This run uses the ASAP7 PDK with modified .lib files. The gates' delay, capacitance and power values were changed, so the results differ from those of the original ASAP7. The other PDK files (.lef, .gds, wire RC) are unchanged.

File: src/rtl/l2_access_arbiter_pkg.sv
// Shared encodings for the L2 port arbiter: FSM states, owner codes and enable levels.
package l2_access_arbiter_pkg;

  typedef enum logic [1:0] {
    ArbIdle = 2'd0,
    ArbIc   = 2'd1,
    ArbDc   = 2'd2,
    ArbGap  = 2'd3
  } arb_state_e;

  typedef enum logic {
    OwnIc = 1'b0,
    OwnDc = 1'b1
  } owner_e;

  localparam logic Enable  = 1'b1;
  localparam logic Disable = 1'b0;

endpackage

File: src/rtl/l2_arb_rr_pick.sv
// Combinational 2-way round-robin picker: on a tie, the cache that did not own L2 last wins.
module l2_arb_rr_pick
  import l2_access_arbiter_pkg::*;
(
  input  logic   irq,
  input  logic   drq,
  input  owner_e last_grant,
  output owner_e pick,
  output logic   valid
);

  always_comb begin
    valid = irq | drq;
    if (irq && drq) begin
      pick = (last_grant == OwnIc) ? OwnDc : OwnIc;
    end else if (irq) begin
      pick = OwnIc;
    end else begin
      pick = OwnDc;
    end
  end

endmodule

File: src/rtl/l2_access_arbiter.sv
// Grants the single L2 port to the I-cache or D-cache controller, one owner at a time.
// Optional grant timeout with arb_err pulse when L2_ARB_TIMEOUT_EN is defined.
module l2_access_arbiter
  import l2_access_arbiter_pkg::*;
#(
  parameter int unsigned ADDR_W      = 28,
  parameter int unsigned TIMEOUT_CYC = 1023
) (
  input  logic              clk,
  input  logic              rst,
  input  logic              irq,
  input  logic [ADDR_W-1:0] ic_addr,
  input  logic              ic_rw,
  input  logic              drq,
  input  logic [ADDR_W-1:0] dc_addr,
  input  logic              dc_rw,
  input  logic              l2_rdy,
  input  logic              complete,
  output logic              ic_en,
  output logic              dc_en,
  output logic              l2_req,
  output logic [ADDR_W-1:0] l2_addr,
  output logic              l2_rw,
  output logic              arb_busy,
  output logic              arb_err
);

  arb_state_e        state_q, state_d;
  owner_e            last_q, last_d;
  logic              ic_en_q, ic_en_d;
  logic              dc_en_q, dc_en_d;
  logic [ADDR_W-1:0] addr_q, addr_d;
  logic              rw_q, rw_d;
  owner_e            pick;
  logic              pick_valid;
  logic              timeout;

  // l2_rdy carries no state-changing meaning for the arbiter.
  logic unused_l2_rdy;
  assign unused_l2_rdy = l2_rdy;

  l2_arb_rr_pick u_rr_pick (
    .irq        (irq),
    .drq        (drq),
    .last_grant (last_q),
    .pick       (pick),
    .valid      (pick_valid)
  );

`ifdef L2_ARB_TIMEOUT_EN
  localparam int unsigned CntW = $clog2(TIMEOUT_CYC + 1);
  logic [CntW-1:0] cnt_q, cnt_d;
  logic            err_q, err_d;

  assign timeout = (cnt_q == CntW'(TIMEOUT_CYC - 1));

  always_comb begin
    cnt_d = cnt_q;
    if (state_q == ArbIc || state_q == ArbDc) begin
      cnt_d = cnt_q + 1'b1;
    end
    if (state_d != state_q) begin
      cnt_d = '0;
    end
    // Timeout release is the only path into the gap without complete or a dropped request.
    err_d = (state_d == ArbGap) && (state_q != ArbGap) && timeout && !complete &&
            ((state_q == ArbIc) ? irq : drq);
  end

  always_ff @(posedge clk) begin
    if (rst) begin
      cnt_q <= '0;
      err_q <= 1'b0;
    end else begin
      cnt_q <= cnt_d;
      err_q <= err_d;
    end
  end

  assign arb_err = err_q;
`else
  assign timeout = 1'b0;
  assign arb_err = 1'b0;
`endif

  always_comb begin
    state_d = state_q;
    last_d  = last_q;
    addr_d  = addr_q;
    rw_d    = rw_q;
    unique case (state_q)
      ArbIdle: begin
        if (pick_valid) begin
          state_d = (pick == OwnIc) ? ArbIc : ArbDc;
          addr_d  = (pick == OwnIc) ? ic_addr : dc_addr;
          rw_d    = (pick == OwnIc) ? ic_rw : dc_rw;
        end
      end
      ArbIc: begin
        if (complete || !irq || timeout) begin
          state_d = ArbGap;
          last_d  = OwnIc;
        end
      end
      ArbDc: begin
        if (complete || !drq || timeout) begin
          state_d = ArbGap;
          last_d  = OwnDc;
        end
      end
      ArbGap: begin
        state_d = ArbIdle;
      end
      default: begin
        state_d = ArbIdle;
      end
    endcase
    ic_en_d = (state_d == ArbIc) ? Enable : Disable;
    dc_en_d = (state_d == ArbDc) ? Enable : Disable;
  end

  always_ff @(posedge clk) begin
    if (rst) begin
      state_q <= ArbIdle;
      last_q  <= OwnDc;
      ic_en_q <= Disable;
      dc_en_q <= Disable;
      addr_q  <= '0;
      rw_q    <= 1'b0;
    end else begin
      state_q <= state_d;
      last_q  <= last_d;
      ic_en_q <= ic_en_d;
      dc_en_q <= dc_en_d;
      addr_q  <= addr_d;
      rw_q    <= rw_d;
    end
  end

  assign ic_en    = ic_en_q;
  assign dc_en    = dc_en_q;
  assign l2_req   = ic_en_q | dc_en_q;
  assign arb_busy = ic_en_q | dc_en_q;
  assign l2_addr  = addr_q;
  assign l2_rw    = rw_q;

endmodule

File: config.mk
export PLATFORM = asap7
export DESIGN_NAME = l2_access_arbiter
export DESIGN_NICKNAME = d
export VERILOG_FILES = /design/src/rtl/l2_access_arbiter_pkg.sv /design/src/rtl/l2_arb_rr_pick.sv /design/src/rtl/l2_access_arbiter.sv
export SDC_FILE = /design/constraint.sdc
export NUM_CORES = 1
export LEC_CHECK = 0
export BUFFER_PORTS_ARGS = -buffer_cell BUFx2_ASAP7_75t_R
export CELL_PAD_IN_SITES_DETAIL_PLACEMENT = 1
export CELL_PAD_IN_SITES_GLOBAL_PLACEMENT = 2
export CORE_MARGIN = 1.5
export CORE_UTILIZATION = 29
export CORNER = TC
export DETAILED_ROUTE_END_ITERATION = 8
export GPL_ROUTABILITY_DRIVEN = 0
export PLACE_DENSITY = 0.83
export SYNTH_ARGS = -nofsm -noshare
export SYNTH_HDL_FRONTEND = slang
export SYNTH_SLANG_ARGS = --single-unit
export TC_NLDM_LIB_FILES = /design/modified/asap7sc7p5t_AO_RVT_TT_nldm_211120.lib /design/modified/asap7sc7p5t_INVBUF_RVT_TT_nldm_220122.lib /design/modified/asap7sc7p5t_OA_RVT_TT_nldm_211120.lib /design/modified/asap7sc7p5t_SIMPLE_RVT_TT_nldm_211120.lib /design/modified/asap7sc7p5t_SEQ_RVT_TT_nldm_220123.lib
File: constraint.sdc
# times in ps, capacitances in fF
create_clock -name clk -period 500 [get_ports clk]
set_clock_uncertainty 5 [all_clocks]
set_input_delay 50 -clock clk [delete_from_list [all_inputs] [get_ports clk]]
set_output_delay 50 -clock clk [all_outputs]
set_load 5 [all_outputs]
File: asap7_excerpts/config.mk
# From asap7/config.mk (excerpt)
# A value set with ?= is a default, which the design's own settings replace.
export DONT_USE_CELLS          = *x1p*_ASAP7* *xp*_ASAP7*
export DONT_USE_CELLS          += SDF* ICG*
export IO_PLACER_H             ?= M4
export IO_PLACER_V             ?= M5
export MIN_ROUTING_LAYER       ?= M2
export MIN_CLK_ROUTING_LAYER   ?= M4
export MAX_ROUTING_LAYER       ?= M7
File: asap7_excerpts/tech.lef
# From asap7/lef/asap7_tech_1x_201209.lef (excerpt)
LAYER M2
  TYPE ROUTING ;
  DIRECTION HORIZONTAL ;
  WIDTH 0.018 ;
  PITCH 0.045 0.036 ;
END M2
LAYER M3
  TYPE ROUTING ;
  DIRECTION VERTICAL ;
  PITCH 0.036 ;
  WIDTH 0.018 ;
END M3
LAYER M4
  TYPE ROUTING ;
  DIRECTION HORIZONTAL ;
  PITCH 0.048 ;
  WIDTH 0.024 ;
END M4
LAYER M5
  TYPE ROUTING ;
  DIRECTION VERTICAL ;
  PITCH 0.048 ;
  WIDTH 0.024 ;
END M5
LAYER M6
  TYPE ROUTING ;
  DIRECTION HORIZONTAL ;
  PITCH 0.064 ;
  WIDTH 0.032 ;
END M6
LAYER M7
  TYPE ROUTING ;
  DIRECTION VERTICAL ;
  PITCH 0.064 ;
  WIDTH 0.032 ;
  TYPE ROUTING ;
  DIRECTION VERTICAL ;
END M7
# From asap7/lef/asap7sc7p5t_28_R_1x_220121a.lef (excerpt)
SITE asap7sc7p5t
  CLASS CORE ;
  SIZE 0.054 BY 0.270 ;
END asap7sc7p5t
File: asap7_excerpts/setRC.tcl
# From asap7/setRC.tcl (excerpt)
# Resistance in kohm and capacitance in fF, per um of wire. Final timing uses extracted values instead.
set_layer_rc -layer M2 -resistance 4.62311E-02 -capacitance 1.84542E-01
set_layer_rc -layer M3 -resistance 3.63251E-02 -capacitance 1.53955E-01
set_layer_rc -layer M4 -resistance 2.03083E-02 -capacitance 1.89434E-01
set_layer_rc -layer M5 -resistance 1.93005E-02 -capacitance 1.71593E-01
set_layer_rc -layer M6 -resistance 1.18619E-02 -capacitance 1.76146E-01
set_layer_rc -layer M7 -resistance 1.25311E-02 -capacitance 1.47030E-01
set_wire_rc -signal -resistance 3.23151E-02 -capacitance 1.73323E-01
set_wire_rc -clock -resistance 5.13971E-02 -capacitance 1.44549E-01
File: asap7_excerpts/modified/cells.lib
/* modified .lib (not the original values) */
/* An excerpt, not the whole library; the values are the modified ones that the flow read. It holds,
   for a selection of cell families, the type with the most instances after synthesis of run 1. It
   also covers part of the worst setup path after layout of run 1. Delay tables are given for some
   arcs of that path, cut to the rows and columns near its slews and loads. Where several tables fit
   an arc's edges, the slowest sets its delay; tables that set no delay on this path are left out.
   Further tables are examples, with their first few index points only. Units and nominal
   conditions, the same in each file, are given once. Other cells, attributes and tables are
   omitted. */
/* /design/modified/asap7sc7p5t_AO_RVT_TT_nldm_211120.lib (modified) */
library (asap7sc7p5t_AO_RVT_TT_nldm_211120) {
  delay_model : table_lookup;
  capacitive_load_unit (1,ff);
  leakage_power_unit : "1pW";
  time_unit : "1ps";
  voltage_unit : "1V";
  input_threshold_pct_fall : 50;
  input_threshold_pct_rise : 50;
  nom_voltage : 0.7;
  output_threshold_pct_fall : 50;
  output_threshold_pct_rise : 50;
  slew_lower_threshold_pct_fall : 10;
  slew_lower_threshold_pct_rise : 10;
  slew_upper_threshold_pct_fall : 90;
  slew_upper_threshold_pct_rise : 90;
  lu_table_template (delay_template_7x7_x1) {
    variable_1 : input_net_transition;
    variable_2 : total_output_net_capacitance;
  }
  cell (AO21x1_ASAP7_75t_R) {
    area : 0.08748;
    leakage_power () {
      value : 148.026;
    }
    pin (Y) {
      direction : output;
      function : "(A1 * A2) + (B)";
    }
    pin (A1) {
      direction : input;
      capacitance : 0.722832;
    }
    pin (A2) {
      direction : input;
      capacitance : 0.741026;
    }
    pin (B) {
      direction : input;
      capacitance : 0.741958;
    }
  }
  cell (AO21x2_ASAP7_75t_R) {
    area : 0.10206;
    pin (Y) {
      direction : output;
      function : "(A1 * A2) + (B)";
      timing () {
        related_pin : "B";
        timing_sense : positive_unate;
        timing_type : combinational;
        when : "(!A1 * A2)";
        cell_rise (delay_template_7x7_x1) {
          index_1 ("20, 40");
          index_2 ("23.04, 46.08");
          values ( \
            "66.9832, 114.436", \
            "72.4155, 119.9" \
          );
        }
      }
    }
    pin (A1) {
      direction : input;
      capacitance : 0.723241;
    }
    pin (A2) {
      direction : input;
      capacitance : 0.74334;
    }
    pin (B) {
      direction : input;
      capacitance : 0.74418;
    }
  }
}
/* /design/modified/asap7sc7p5t_INVBUF_RVT_TT_nldm_220122.lib (modified) */
library (asap7sc7p5t_INVBUF_RVT_TT_nldm_211120) {
  lu_table_template (delay_template_7x7_x1) {
    variable_1 : input_net_transition;
    variable_2 : total_output_net_capacitance;
  }
  cell (BUFx2_ASAP7_75t_R) {
    area : 0.0729;
    leakage_power () {
      value : 152.797;
    }
    pin (Y) {
      direction : output;
      function : "A";
    }
    pin (A) {
      direction : input;
      capacitance : 0.528936;
    }
  }
  cell (BUFx6f_ASAP7_75t_R) {
    area : 0.1458;
    pin (Y) {
      direction : output;
      function : "A";
      timing () {
        related_pin : "A";
        timing_sense : positive_unate;
        timing_type : combinational;
        cell_rise (delay_template_7x7_x1) {
          index_1 ("80, 160, 320");
          index_2 ("23.04, 46.08");
          values ( \
            "38.5582, 51.4345", \
            "46.3987, 59.2139", \
            "56.7757, 69.5212" \
          );
        }
      }
    }
    pin (A) {
      direction : input;
      capacitance : 1.19084;
    }
  }
  cell (INVx1_ASAP7_75t_R) {
    area : 0.04374;
    leakage_power () {
      value : 94.6438;
    }
    pin (Y) {
      direction : output;
      function : "!A";
      timing () {
        related_pin : "A";
        timing_sense : negative_unate;
        timing_type : combinational;
        cell_rise (delay_template_7x7_x1) {
          index_1 ("5, 10, 20");
          index_2 ("0.72, 1.44, 2.88");
          values ( \
            "6.69994, 9.54601, 15.1082", \
            "8.43838, 11.2674, 16.7935", \
            "11.2454, 14.8105, 20.5297" \
          );
        }
      }
    }
    pin (A) {
      direction : input;
      capacitance : 0.836903;
    }
  }
}
/* /design/modified/asap7sc7p5t_OA_RVT_TT_nldm_211120.lib (modified) */
library (asap7sc7p5t_OA_RVT_TT_nldm_211120) {
  lu_table_template (delay_template_7x7_x1) {
    variable_1 : input_net_transition;
    variable_2 : total_output_net_capacitance;
  }
  power_lut_template (power_template_7x7_x1) {
    variable_1 : input_transition_time;
    variable_2 : total_output_net_capacitance;
  }
  cell (OA211x2_ASAP7_75t_R) {
    area : 0.11664;
    leakage_power () {
      value : 172.706;
    }
    pin (Y) {
      direction : output;
      function : "(A1 * B * C) + (A2 * B * C)";
      timing () {
        related_pin : "B";
        timing_sense : positive_unate;
        timing_type : combinational;
        when : "(A1 * A2 * C)";
        cell_fall (delay_template_7x7_x1) {
          index_1 ("20, 40");
          index_2 ("1.44, 2.88");
          values ( \
            "53.3806, 58.7315", \
            "63.478, 68.7581" \
          );
        }
      }
      internal_power () {
        related_pin : "C";
        when : "(!A1 * A2 * B)";
        rise_power (power_template_7x7_x1) {
          index_1 ("5, 10");
          index_2 ("1.44, 2.88");
          values ( \
            "0.175153, 0.180906", \
            "0.173318, 0.179201" \
          );
        }
      }
    }
    pin (A1) {
      direction : input;
      capacitance : 0.492973;
    }
    pin (A2) {
      direction : input;
      capacitance : 0.522077;
    }
    pin (B) {
      direction : input;
      capacitance : 0.39775;
    }
    pin (C) {
      direction : input;
      capacitance : 0.408499;
    }
  }
}
/* /design/modified/asap7sc7p5t_SIMPLE_RVT_TT_nldm_211120.lib (modified) */
library (asap7sc7p5t_SIMPLE_RVT_TT_nldm_211120) {
  lu_table_template (delay_template_7x7_x1) {
    variable_1 : input_net_transition;
    variable_2 : total_output_net_capacitance;
  }
  power_lut_template (power_template_7x7_x1) {
    variable_1 : input_transition_time;
    variable_2 : total_output_net_capacitance;
  }
  cell (AND3x1_ASAP7_75t_R) {
    area : 0.08748;
    leakage_power () {
      value : 119.904;
    }
    pin (Y) {
      direction : output;
      function : "(A * B * C)";
      timing () {
        related_pin : "A";
        timing_sense : positive_unate;
        timing_type : combinational;
        cell_rise (delay_template_7x7_x1) {
          index_1 ("5, 10, 20");
          index_2 ("0.72, 1.44");
          values ( \
            "27.379, 32.107", \
            "28.9988, 33.7859", \
            "32.5814, 37.2309" \
          );
        }
      }
    }
    pin (A) {
      direction : input;
      capacitance : 0.636935;
    }
    pin (B) {
      direction : input;
      capacitance : 0.597256;
    }
    pin (C) {
      direction : input;
      capacitance : 0.596473;
    }
  }
  cell (NAND2x1_ASAP7_75t_R) {
    area : 0.08748;
    leakage_power () {
      value : 101.271;
    }
    pin (Y) {
      direction : output;
      function : "(!A) + (!B)";
      internal_power () {
        related_pin : "B";
        rise_power (power_template_7x7_x1) {
          index_1 ("5, 10");
          index_2 ("0.72, 1.44, 2.88");
          values ( \
            "0.217162, 0.225801, 0.232798", \
            "0.208619, 0.215387, 0.223216" \
          );
        }
      }
    }
    pin (A) {
      direction : input;
      capacitance : 1.12881;
    }
    pin (B) {
      direction : input;
      capacitance : 1.12898;
    }
  }
  cell (NAND2x2_ASAP7_75t_R) {
    area : 0.1458;
    pin (Y) {
      direction : output;
      function : "(!A) + (!B)";
      timing () {
        related_pin : "A";
        timing_sense : negative_unate;
        timing_type : combinational;
        cell_rise (delay_template_7x7_x1) {
          index_1 ("20, 40, 80");
          index_2 ("2.88, 5.76");
          values ( \
            "24.1101, 31.6513", \
            "32.6156, 41.3911", \
            "44.7389, 56.5617" \
          );
        }
      }
    }
    pin (A) {
      direction : input;
      capacitance : 2.19114;
    }
    pin (B) {
      direction : input;
      capacitance : 2.32505;
    }
  }
  cell (NOR3x1_ASAP7_75t_R) {
    area : 0.16038;
    leakage_power () {
      value : 189.246;
    }
    pin (Y) {
      direction : output;
      function : "(!A * !B * !C)";
      timing () {
        related_pin : "A";
        timing_sense : negative_unate;
        timing_type : combinational;
        cell_rise (delay_template_7x7_x1) {
          index_1 ("5, 10");
          index_2 ("0.72, 1.44");
          values ( \
            "11.1793, 14.8243", \
            "12.8223, 16.5685" \
          );
        }
      }
    }
    pin (A) {
      direction : input;
      capacitance : 1.329;
    }
    pin (B) {
      direction : input;
      capacitance : 1.29099;
    }
    pin (C) {
      direction : input;
      capacitance : 1.24755;
    }
  }
  cell (TIELOx1_ASAP7_75t_R) {
    area : 0.04374;
    leakage_power () {
      value : 3.57607;
    }
    pin (L) {
      direction : output;
      function : "0";
    }
  }
}
/* /design/modified/asap7sc7p5t_SEQ_RVT_TT_nldm_220123.lib (modified) */
library (asap7sc7p5t_SEQ_RVT_TT_nldm_220123) {
  lu_table_template (delay_template_7x7) {
    variable_1 : input_net_transition;
    variable_2 : total_output_net_capacitance;
  }
  power_lut_template (passive_power_template_7x1) {
    variable_1 : input_transition_time;
  }
  cell (DFFHQNx1_ASAP7_75t_R) {
    area : 0.2916;
    leakage_power () {
      value : 252.711;
    }
    pin (QN) {
      direction : output;
      function : "IQN";
      timing () {
        related_pin : "CLK";
        timing_sense : non_unate;
        timing_type : rising_edge;
        cell_fall (delay_template_7x7) {
          index_1 ("20, 40");
          index_2 ("2.88, 5.76, 11.52");
          values ( \
            "53.7216, 64.1626, 81.495", \
            "58.449, 68.8918, 86.2369" \
          );
        }
      }
    }
    pin (CLK) {
      direction : input;
      capacitance : 0.721599;
      internal_power () {
        when : "(!D * !QN)";
        fall_power (passive_power_template_7x1) {
          index_1 ("5, 10");
          values ( \
            "0.832064, 0.827087" \
          );
        }
      }
    }
    pin (D) {
      direction : input;
      capacitance : 0.849409;
    }
    ff (IQN,IQNN) {
      clocked_on : "CLK";
      next_state : "!D";
    }
  }
}
(results with the modified .lib)
# --- Word-level counts from Yosys, hierarchy flattened ---
# Cells that the tools add are included.
word_totals:
  out_inout_bits: 34
  word_cells: 39
  in_bits: 64
  register_bits: 34
classes:
  bitwise_logic: 2
  reduce_logical: 9
  eq_ne: 7
  muxes: 15
ops:
  columns: ["cell", "count"]
  rows:
  - ["28-bit two-way mux", 1]
  - ["1-bit two-way mux", 8]
  - ["2-bit two-way mux", 4]
  - ["2-bit one-hot mux with 4 select lines", 1]
  - ["2-bit == test (second input constant)", 3]
  - ["2-bit by 1-bit == test with 1-bit output (second input constant)", 2]
  - ["2-bit != test (second input constant)", 2]
  - ["3-bit AND reduction", 1]
  - ["1-bit zero test", 2]
  - ["2-bit zero test", 1]
  - ["1-bit logical OR", 2]
  - ["1-bit OR", 2]
  - ["1-bit one-hot mux with 2 select lines", 1]
  - ["2-bit AND reduction", 1]
  - ["2-bit nonzero test", 1]
  - ["1-bit logical AND", 1]

# --- Logic depth before layout (Yosys ltp) ---
# Gate-level depths: netlist of run 1.
depth:
  depth_word: 7
  depth_mapped: 6
  ltp_nobuf: 4

# --- Cells and area by module ---
# Synthesis of run 1 repeated with hierarchy kept, for this count alone.
unflattened:
  hier_cells: 227
  area_unflattened_um2: 26.681
modules_own_cells:
  columns: ["module", "cells_per_inst", "instances", "seq_area_each_um2", "area_each_um2"]
  rows:
  - ["l2_access_arbiter", 224, 1, 9.914, 26.390]
  - ["l2_arb_rr_pick", 3, 1, 0.000, 0.292]

# --- Worst setup path after synthesis of run 1 ---
# Ideal clock, no wire load.
synth_timing:
  kind: "reg-to-reg"
  startpoint: "reg last_q"
  endpoint: "reg addr_q[19] (netlist: l2_addr[19])"
  path_buffers: 2
  period_less_slack_ps: 225.2
  path_stages_with_launch: 7
  required_ps: 477.4
  setup_time_ps: 17.6
  setup_slack_ps: 274.8
  arrival_time_ps: 202.6
  path_cell_list: "DFFHQNx1 > NAND2x2 > BUFx3 > BUFx6f > AND3x1 > AO21x1 > OA211x2"
synth_between:
  elab_chain_len: 3
synth_lines:
  columns: ["item", "line_no", "source"]
  rows:
  - ["start: declaration", "l2_access_arbiter.sv:29", "owner_e last_q, last_d;"]
  - ["start signal: assignment", "l2_access_arbiter.sv:125", "last_q <= OwnDc;"]
  - ["start signal: assignment", "l2_access_arbiter.sv:132", "last_q <= last_d;"]
  - ["1-bit two-way mux", "l2_arb_rr_pick.sv:15", "pick = (last_grant == OwnIc) ? OwnDc : OwnIc;"]
  - ["1-bit two-way mux", "l2_arb_rr_pick.sv:14", "if (irq && drq) begin"]
  - ["28-bit two-way mux", "l2_access_arbiter.sv:95", "addr_d = (pick == OwnIc) ? ic_addr : dc_addr;"]
  - ["end signal: assignment", "l2_access_arbiter.sv:135", "addr_q <= addr_d;"]
  - ["end: declaration", "l2_access_arbiter.sv:32", "logic [ADDR_W-1:0] addr_q, addr_d;"]
# Every way passes these cells.
# A chain may end at the register's enable or synchronous reset.

# --- Worst setup path in the final report of run 1 ---
layout_timing:
  startpoint: "reg state_q[0]"
  endpoint: "reg addr_q[6] (netlist: l2_addr[6])"
layout_between:
  elab_chain_len: 2
layout_lines:
  columns: ["item", "line_no", "source"]
  rows:
  - ["start: declaration", "l2_access_arbiter.sv:28", "arb_state_e state_q, state_d;"]
  - ["start signal: assignment", "l2_access_arbiter.sv:124", "state_q <= ArbIdle;"]
  - ["start signal: assignment", "l2_access_arbiter.sv:131", "state_q <= state_d;"]
  - ["2-bit zero test", "l2_access_arbiter.sv:91", "unique case (state_q)"]
  - ["2-bit AND reduction (no source line)", null, null]
# Every way passes these cells.

# --- The excerpt's cells in the synthesized netlist of run 1 ---
synth_cell_usage:
  columns: ["cell_type", "count", "total_area_um2"]
  rows:
  - ["INVx1", 37, 1.618]
  - ["DFFHQNx1", 34, 9.914]
  - ["NAND2x1", 32, 2.799]
  - ["OA211x2", 31, 3.616]
  - ["AO21x1", 31, 2.712]
  - ["AND3x1", 30, 2.624]
  - ["BUFx2", 11, 0.802]
  - ["BUFx6f", 2, 0.292]
  - ["NAND2x2", 2, 0.292]
  - ["NOR3x1", 1, 0.160]
  - ["AO21x2", 1, 0.102]
  - ["TIELOx1", 1, 0.044]
  - ["other types (6)", 15, 1.502]
  - ["total", 228, 26.477]

# --- Cell delays on the worst setup path of the routed design of run 1 ---
# With extracted wires. A load is pins plus wire; the timer also models wire resistance, so a delay can differ from the table's value at that load.
layout_path_start:
  kind: "reg-to-reg"
  launch_clk_at_ps: 44.9
layout_path_arcs:
  columns: ["cell_type", "pins", "edges", "wire_delay_in_ps", "input_transition_ps", "fanout", "load_cap_fF", "arc_delay_ps"]
  rows:
  - ["DFFHQNx1", "CLK -> QN", "rise -> fall", 0.0, 33.6, 6, 6.44, 69.1]
  - ["NAND2x2", "A -> Y", "fall -> rise", 0.7, 50.1, 3, 2.91, 35.7]
  - ["AO21x2", "B -> Y", "rise -> rise", 0.4, 36.8, 25, 23.49, 69.6]
  - ["BUFx6f", "A -> Y", "rise -> rise", 4.1, 120.1, 34, 31.75, 43.0]
  - ["NAND2x1", "B -> Y", "rise -> fall", 7.7, 53.4, 1, 0.61, 17.1]
  - ["OA211x2", "B -> Y", "fall -> fall", 0.1, 20.2, 1, 0.89, 51.4]
layout_capture:
  arrival_time_ps: 343.8
  required_ps: 537.4
  setup_slack_ps: 193.6

(results with the modified .lib)
==> results of run 1 <==
-- kinds of logic after synthesis --
kind of cell    count (synthesis)
compound gates                 68
simple gates                   66
buf+inv                        59
flops                          34
other cells                     1
-- layout make-up --
class	count	area share, %
tap	68	5.77
multi-input combinational	134	37.8
tie	1	0.127
inverter	37	4.71
timing repair buffer	98	21.1
clock buffer	7	1.74
sequential	34	28.8
-- cell usage in the layout, fill, tap and decap left out --
cell type	n
OA211x2	31
NAND2x2	2
BUFx2	100
NAND2x1	32
OA21x2	3
OAI22x1	1
AO21x1	31
DFFHQNx1	34
NOR2x1	1
AO21x2	1
BUFx3	2
BUFx5	2
TIELOx1	1
AO221x1	1
NOR3x1	1
BUFx6f	1
AND3x1	30
INVx1	37
-- metal layers --
metal | global-route usage (%) | wire length [µm] | up-vias
M6 | 0 | 0 | 0
M5 | 2.22 | 45 | 2
M1 | - | - | 920
M7 | 0 | 0 | -
M2 | 10.9 | 271 | 1114
M4 | 3.78 | 85 | 54
M3 | 9.87 | 297 | 122
-- worst paths after layout --
| path | slack, ps | to | cells past startpoint | start |
|---|---|---|---|---|
| worst max register to register | 194 | l2_addr[6] | 5 | state_q[0] |
| worst min-delay path | 14 | state_q[1] | 2 | rst |
| worst max-delay path | 194 | l2_addr[6] | 5 | state_q[0] |
| worst min register to register | 73 | last_q | 2 | last_q |
-- metrics by stage --
stage,cells,cell area (µm²)
2_1_floorplan,228,26.5
3_3_place_gp,372,33.8
3_5_place_dp,372,33.8
4_1_cts,379,34.4
5_1_grt,379,34.4
6_report,379,34.4
-- report_power, final --
part	internal, W	leakage [nW]	total [W]	switching [W]
clock	0.0000248	0.726	0.0000588	0.0000340
sequential	0.000141	8.46	0.000151	0.0000103
combinational	0.0000506	22.6	0.000106	0.0000557
total	0.000216	31.8	0.000316	0.000100
-- state kept, by name, summed over array words and instances, names as in the netlist --
register and flops:
last_q 1, l2_rw 1, l2_addr 28, ic_en 1, state_q 2, dc_en 1
-- critical path, cell delays in order, from the launching register on --
cell	delay, ps
DFFHQNx1	69
NAND2x2	36
AO21x2	70
BUFx6f	43
NAND2x1	17
OA211x2	51
==> flow_summary_export.csv, run 1 <==
group,metric,value,unit
outcome,status,"finished clean",
synthesis,syn_inst,228,
sta,period_minus_slack,306,ps
clock_tree,htree_levels,2,
global_route,grt_overflow,0,
clock_tree,postCtsSetupRepairBufs,0,
clock_tree,clock_sinks,34,
synthesis,synth_area_leaders,"DFFHQNx1 (37%), OA211x2 (14%), NAND2x1 (11%), AO21x1 (10%), AND3x1 (9.9%)",
synthesis,yosys_most_used_dff,"DFFHQNx1",
clock_tree,clockBufferDepth,2,
cells_and_area,seqCellArea,9.91,µm²
sta,post-route-period-util,61.3,%
cells_and_area,final_nets,375,
pwr,cellPowerDensity,9200,mW/mm²
clock_tree,numCtsBuffers,5,
cells_and_area,fin_util,39.4,%
clock_tree,postCtsHoldBufs,0,
die,die_y,12.6,µm
placement,portBuffers,95,
placement,pre_cts_slack,155,ps
synthesis,syn_area,26.5,µm²
cells_and_area,area_growth,29.9,%
cells_and_area,drive_gt1_share,45.7,%
synthesis,synth-compound-area-share,26.5,%
placement,dp_hpwl,525,µm
worst_setup_path,critPathArrivalTime,344,ps
clock_tree,cts_tree,"done",
synthesis,synth_fp_nets,292,
clock_tree,insertion_delay,45,ps
min_path,hold_class,"primary input to register",
sta,setup_viol,0,
clock_tree,cts_resized,0,
synthesis,ys_ff_latch,34,
synthesis,synth_comb_area_leader,"compound AO/OA/AOI/OAI gates",
route,route.detailed.drc,0,
route,ant_nets,0,
synthesis,synth_top_cell_by_area,"DFFHQNx1",
sta,slew_headroom,47.6,%
synthesis,yosysMostFrequentCell,"INVx1",
sta,slew_violations,0,
route,wire_per_inst,1.84,µm
synthesis,synth_common_cells,"INVx1 (37), DFFHQNx1 (34), NAND2x1 (32), AO21x1 (31), OA211x2 (31)",
die,dieWidth,12.6,µm
synthesis,yosys.area_share.simple,22.5,%
sta,timing.final.ws_setup,194,ps
synthesis,synth_cell_type_count,18,
pwr,peakVddDrop,1770,µV
die,pin_count,98,
global_route,grt_pass1_wl,1.14,mm
worst_setup_path,crit_fanout,34,
synthesis,synthXorXnorAreaFrac,0,%
die,die-area,158,µm²
synthesis,synthAdderAreaFrac,0,%
die,start_util,30.3,%
synthesis,ys_async_sr_fraction,0,%
synthesis,synth_top_area_share,37.4,%
global_route,grt_usage,5.43,%
cells_and_area,antenna_cells,0,
route,drt_first_pass_iters,2,
global_route,grt_max_degree,35,
cells_and_area,fillers,604,
worst_setup_path,cp-end-kind,"register",
route,drtIter0Drc,31,
die,coreArea,87.2,µm²
pwr,finalPower,0.000316,W
route,vias,2212,
worst_setup_path,cp-start-kind,"register",
sta,fin_setup_tns,0,ps
sta,tightest_slew,168,ps
job,maxCapViolCount,0,
sta,fin_hold_ws,13.8,ps
worst_setup_path,critPathKind,"register to register",
route,drt-total-wl,699,µm
sta,hold_violations,0,
clock_tree,cts-root-buf,"BUFx2",
global_route,grt_pass1_vias,2308,
synthesis,ys_warn_count,1,
pwr,p_leak,31.8,nW
sta,max_clock_freq,3260,MHz
synthesis,seq_area_frac_synth,37.4,%
cells_and_area,multi_input_area,13.0,µm²
synthesis,syn_avg_cell_area,0.116,µm²
die,rows,34,
route,via_per_inst,5.84,
sta,rsz0062_at_grt,"false",
worst_setup_path,cp.required,537,ps
clock_tree,clkSlewWorstSetupHoldPaths,34,ps
Note: power is estimated with default switching activity, not from simulation.
==> inputs of run 2 (changes only) <==
- CORE_UTILIZATION: 29 -> 25
- PLACE_DENSITY: 0.83 -> 0.76
- clock period: 500 -> 260 ps (I/O delays scaled with it)
(results with the modified .lib)
==> run 2 against run 1 <==
  * Wire length increased by 1.3%
  * Largest power group unchanged
  * Critical endpoint is now l2_addr[9]
  * Maximum frequency increased by 30%
  * Largest cell class unchanged
  * Global-route usage decreased by 0.60 points
==> flow_summary_export.csv, run 2 (synthesis gave the netlist of run 1 again) <==
group,metric,value,unit
clock_tree,clkSlewWorstSetupHoldPaths,35,ps
global_route,grt_usage,4.83,%
route,drt_first_pass_iters,2,
route,drtIter0Drc,18,
min_path,holdPathStages,4,
clock_tree,cts-root-buf,"BUFx2",
pwr,peakVddDrop,3520,µV
placement,dp_hpwl,564,µm
sta,max_clock_freq,4230,MHz
cells_and_area,area_growth,33.4,%
route,via_per_inst,5.58,
sta,fin_hold_ws,13.7,ps
outcome,status,"finished clean",
sta,slew_violations,0,
cells_and_area,antenna_cells,0,
global_route,grt_pass1_vias,2289,
pwr,cellPowerDensity,16800,mW/mm²
die,die_y,13.3,µm
sta,period_minus_slack,236,ps
sta,rsz0062_at_grt,"false",
die,pin_count,98,
sta,setup_viol,0,
job,maxCapViolCount,0,
min_path,hp-start,"rst",
worst_setup_path,reg2reg_depth,5,
clock_tree,htree_levels,2,
worst_setup_path,r2r_slack,24,ps
sta,slew_headroom,77.5,%
clock_tree,insertion_delay,45,ps
sta,tightest_slew,72.1,ps
min_path,hold_end,"state_q[1]",
cells_and_area,largest_reg_flops,28,
sta,post-route-period-util,90.9,%
cells_and_area,final_nets,386,
worst_setup_path,r2r-end,"l2_addr[9]",
pwr,p_leak,32.9,nW
worst_setup_path,cp-end-kind,"register",
die,coreArea,102,µm²
worst_setup_path,critPathKind,"register to register",
die,rows,37,
die,die-area,177,µm²
cells_and_area,layout_commonest_cell,"BUFx2",
clock_tree,cts_resized,0,
cells_and_area,fillers,670,
clock_tree,clock_sinks,34,
global_route,grt_max_degree,34,
worst_setup_path,cp-start-kind,"register",
route,wire_per_inst,1.79,µm
worst_setup_path,crit_fanout,25,
min_path,hold_class,"primary input to register",
worst_setup_path,r2r-start,"state_q[0]",
cells_and_area,layout_common_cells,"BUFx2 (102), INVx1 (37), DFFHQNx1 (34)",
global_route,grt_pass1_wl,1.11,mm
cells_and_area,fin_util,34.5,%
sta,fin_setup_tns,0,ps
route,ant_nets,0,
route,drt-total-wl,708,µm
clock_tree,numCtsBuffers,5,
cells_and_area,drive_gt1_share,47.4,%
global_route,grt_overflow,0,
worst_setup_path,critPathArrivalTime,273,ps
clock_tree,clockBufferDepth,2,
route,route.detailed.drc,0,
sta,hold_violations,0,
route,vias,2203,
cells_and_area,multi_input_area,13.0,µm²
die,start_util,25.8,%
worst_setup_path,cp.required,296,ps
cells_and_area,seqCellArea,9.91,µm²
die,dieWidth,13.3,µm
placement,portBuffers,95,
clock_tree,cts_tree,"done",
==> run 2: changes by cell type in the layout (fill, tap and decap cells not counted), sizes merged <==
cell and change:
BUF +9, INV +1
==> run 2: cell type report <==
cell class / count / share of cell area, %
Timing Repair Buffer: 109 / 23.2
Clock inverter: 1 / 0.165
Tap cell: 74 / 6.11
Inverter: 37 / 4.58
Clock buffer: 5 / 1.03
Sequential cell: 34 / 28.1
Tie cell: 1 / 0.124
Multi-Input combinational cell: 134 / 36.8
==> run 2: per-layer routing <==
layer | routed length, µm | GRT usage [%] | up-vias
M1 | - | - | 941
M4 | 77 | 3.15 | 53
M7 | 0 | 0 | -
M3 | 290 | 8.69 | 130
M5 | 52 | 2.19 | 2
M6 | 0 | 0 | 2
M2 | 286 | 9.86 | 1075
==> run 2: power by group <==
part	total (W)	internal (W)	switching (W)
Sequential	0.000289	0.000271	0.0000183
Combinational	0.000212	0.000103	0.000109
Clock	0.0000929	0.0000276	0.0000653
Total	0.000594	0.000401	0.000192
==> run 2: worst max-delay path, stage by stage, from the launching register on <==
cell and delay [ps]:
DFFHQNx1 57, NAND2x2 28, AO21x2 25, BUFx3 35
NAND2x1 18, OA211x2 53
==> run 2: worst max-delay path by stage <==
stage                    start          end  slack [ps]  cells after the start
finish              state_q[0]   l2_addr[9]          24                      5
global route        state_q[1]   l2_addr[9]          16                      5
CTS                 state_q[0]   l2_addr[4]          27                      5
detailed placement         irq   l2_addr[0]          28                      6
global placement           irq   l2_addr[7]          31                      6
floorplan               last_q  l2_addr[19]          35                      6
==> run 2: what timing repair did <==
action | in CTS | in global routing
setup buffers | 0 | 0
endpoints found under the hold margin | 2 | 1
hold buffers | 1 | 1
==> run 2: stage by stage <==
stage / worst slack (ps) / total power [W] / cells / instance area (µm²)
after floorplan: 34.8 / 0.000457 / 228 / 26.5
after global placement: 31.2 / 0.000512 / 387 / 34.8
after detailed placement: 28.3 / 0.000513 / 387 / 34.8
after CTS: 27.2 / 0.000600 / 394 / 35.3
after global routing: 16.3 / 0.000614 / 395 / 35.3
final: 23.6 / 0.000594 / 395 / 35.3
==> inputs of run 3 (changes only) <==
- REMOVE_ABC_BUFFERS: not set -> 1
(results with the modified .lib)
==> run 3 against run 2 <==
  * Sequential share of layout area decreased by 0.46 points
  * First-iteration DRC count rose to 3.5 times the previous value
  * Clock-buffer cell count unchanged
  * Worst hold slack worse by 3.2 ps
  * Sequential power about the same
  * Maximum frequency shrank 5.5%
  * Register-to-register slack worse by 14 ps
  * Setup slack got worse by 14 ps
  * Die area stayed put
  * Core utilization up 0.57 points
  * Clock power up 9.8%
  * Largest power group unchanged
==> flow_summary_export.csv, run 3 (synthesis gave the netlist of run 1 again) <==
group,metric,value,unit
clock_tree,insertion_delay,46,ps
placement,dp_hpwl,570,µm
worst_setup_path,cp-start-kind,"register",
sta,post-route-period-util,96.3,%
cells_and_area,layout_commonest_cell,"BUFx2",
placement,portBuffers,95,
worst_setup_path,cp.required,290,ps
pwr,finalPower,0.000612,W
cells_and_area,layout_common_cells,"BUFx2 (102), INVx1 (37), DFFHQNx1 (34)",
die,die_y,13.3,µm
route,ant_nets,0,
worst_setup_path,crit_start,"state_q[0]",
die,start_util,25.8,%
pwr,p_leak,33.7,nW
route,wire_per_inst,1.84,µm
min_path,hold_class,"primary input to register",
cells_and_area,final_nets,388,
cells_and_area,fillers,667,
pwr,cellPowerDensity,17000,mW/mm²
worst_setup_path,worst_path_most_repeated_cell,"NAND2x2",
worst_setup_path,crit_fanout,58,
die,pin_count,98,
die,dieWidth,13.3,µm
cells_and_area,antenna_cells,0,
route,drt-total-wl,736,µm
pwr,peakVddDrop,3810,µV
sta,tightest_slew,94.0,ps
clock_tree,cts_tree,"done",
sta,fin_hold_ws,10.5,ps
outcome,status,"finished clean",
global_route,grt_overflow,0,
die,coreArea,102,µm²
worst_setup_path,cp-end-kind,"register",
sta,rsz0062_at_grt,"false",
job,maxCapViolCount,0,
die,rows,37,
min_path,hp-start,"rst",
clock_tree,htree_levels,2,
global_route,grt_pass1_wl,1.17,mm
sta,setup_viol,0,
route,via_per_inst,5.74,
clock_tree,clock_sinks,34,
sta,slew_violations,0,
clock_tree,clockBufferDepth,2,
global_route,grt_max_degree,59,
worst_setup_path,slowest_stage,"DFFHQNx1",
clock_tree,cts-root-buf,"BUFx2",
worst_setup_path,r2r-start,"state_q[0]",
cells_and_area,area_growth,35.6,%
global_route,grt_pass1_vias,2341,
worst_setup_path,cp_cell_sequence,"NAND2x2, AO21x2, BUFx10, NAND2x2, OA211x2",
sta,hold_violations,0,
cells_and_area,drive_gt1_share,49.2,%
global_route,grt_usage,5.02,%
route,route.detailed.drc,0,
route,vias,2292,
sta,slew_headroom,70.6,%
sta,max_clock_freq,4000,MHz
sta,period_minus_slack,250,ps
route,drtIter0Drc,63,
die,die-area,177,µm²
worst_setup_path,critPathArrivalTime,280,ps
cells_and_area,largest_reg_flops,28,
worst_setup_path,critPathKind,"register to register",
clock_tree,clkSlewWorstSetupHoldPaths,37,ps
route,drt_first_pass_iters,4,
clock_tree,numCtsBuffers,5,
worst_setup_path,critPathMaxStageDelay,59,ps
run 3: layout make-up:
class / count / area (µm²) / share of cell area, %
tie cells: 1 / 0.0437 / 0.122
well taps: 74 / 2.16 / 6.01
clock inverters: 3 / 0.175 / 0.487
clock buffers: 5 / 0.365 / 1.02
flip-flops and latches: 34 / 9.91 / 27.6
repair buffers: 111 / 8.41 / 23.4
multi-input cells: 134 / 13.2 / 36.8
inverters: 37 / 1.62 / 4.51
run 3: per-layer routing:
layer  wire (µm)  share of wire [%]  track usage, %
M2           310                 42            10.9
M5            59                8.0            2.44
M3           303                 41            8.94
M7             0                  0               0
M4            64                8.7            2.53
M6             0                  0               0
run 3: worst paths after layout:
kind | endpoint | slack [ps] | depth (start not counted)
worst max-delay path | l2_addr[11] | 10 | 5
worst min register to register | last_q | 74 | 2
worst min-delay path | last_q | 11 | 3
worst max register to register | l2_addr[11] | 10 | 5
run 3: per-stage QoR:
stage	setup slack [ps]	util (%)	cells	setup TNS [ps]	area (µm²)
2_1_floorplan	-96.2	-	206	-2790	24.6
4_1_cts	15.6	34.6	397	0	35.4
6_report	9.71	35.0	399	0	35.9
3_3_place_gp	18.7	33.9	387	0	34.8
3_5_place_dp	20.8	33.9	387	0	34.8
5_1_grt	0.0420	35.0	399	0	35.9
run 3: timing repair:
item,4_1_cts,5_1_grt
setup buffers,0,2
hold buffers,2,0
endpoints found under the hold margin,2,0
endpoints found under the setup margin,0,8
gates resized for setup,0,6
run 3: power by group:
| part | switching, W | internal [W] |
|---|---|---|
| Sequential | 0.0000195 | 0.000271 |
| Clock | 0.0000717 | 0.0000306 |
| Combinational | 0.000112 | 0.000107 |
run 3: worst max-delay path: cells and delay by family, from the launching register on:
family                 cells  cell delay [ps]
and+or+nand+nor            2               50
DFF                        1               59
buffers and inverters      1               28
AOI/OAI and AO/OA          2               70
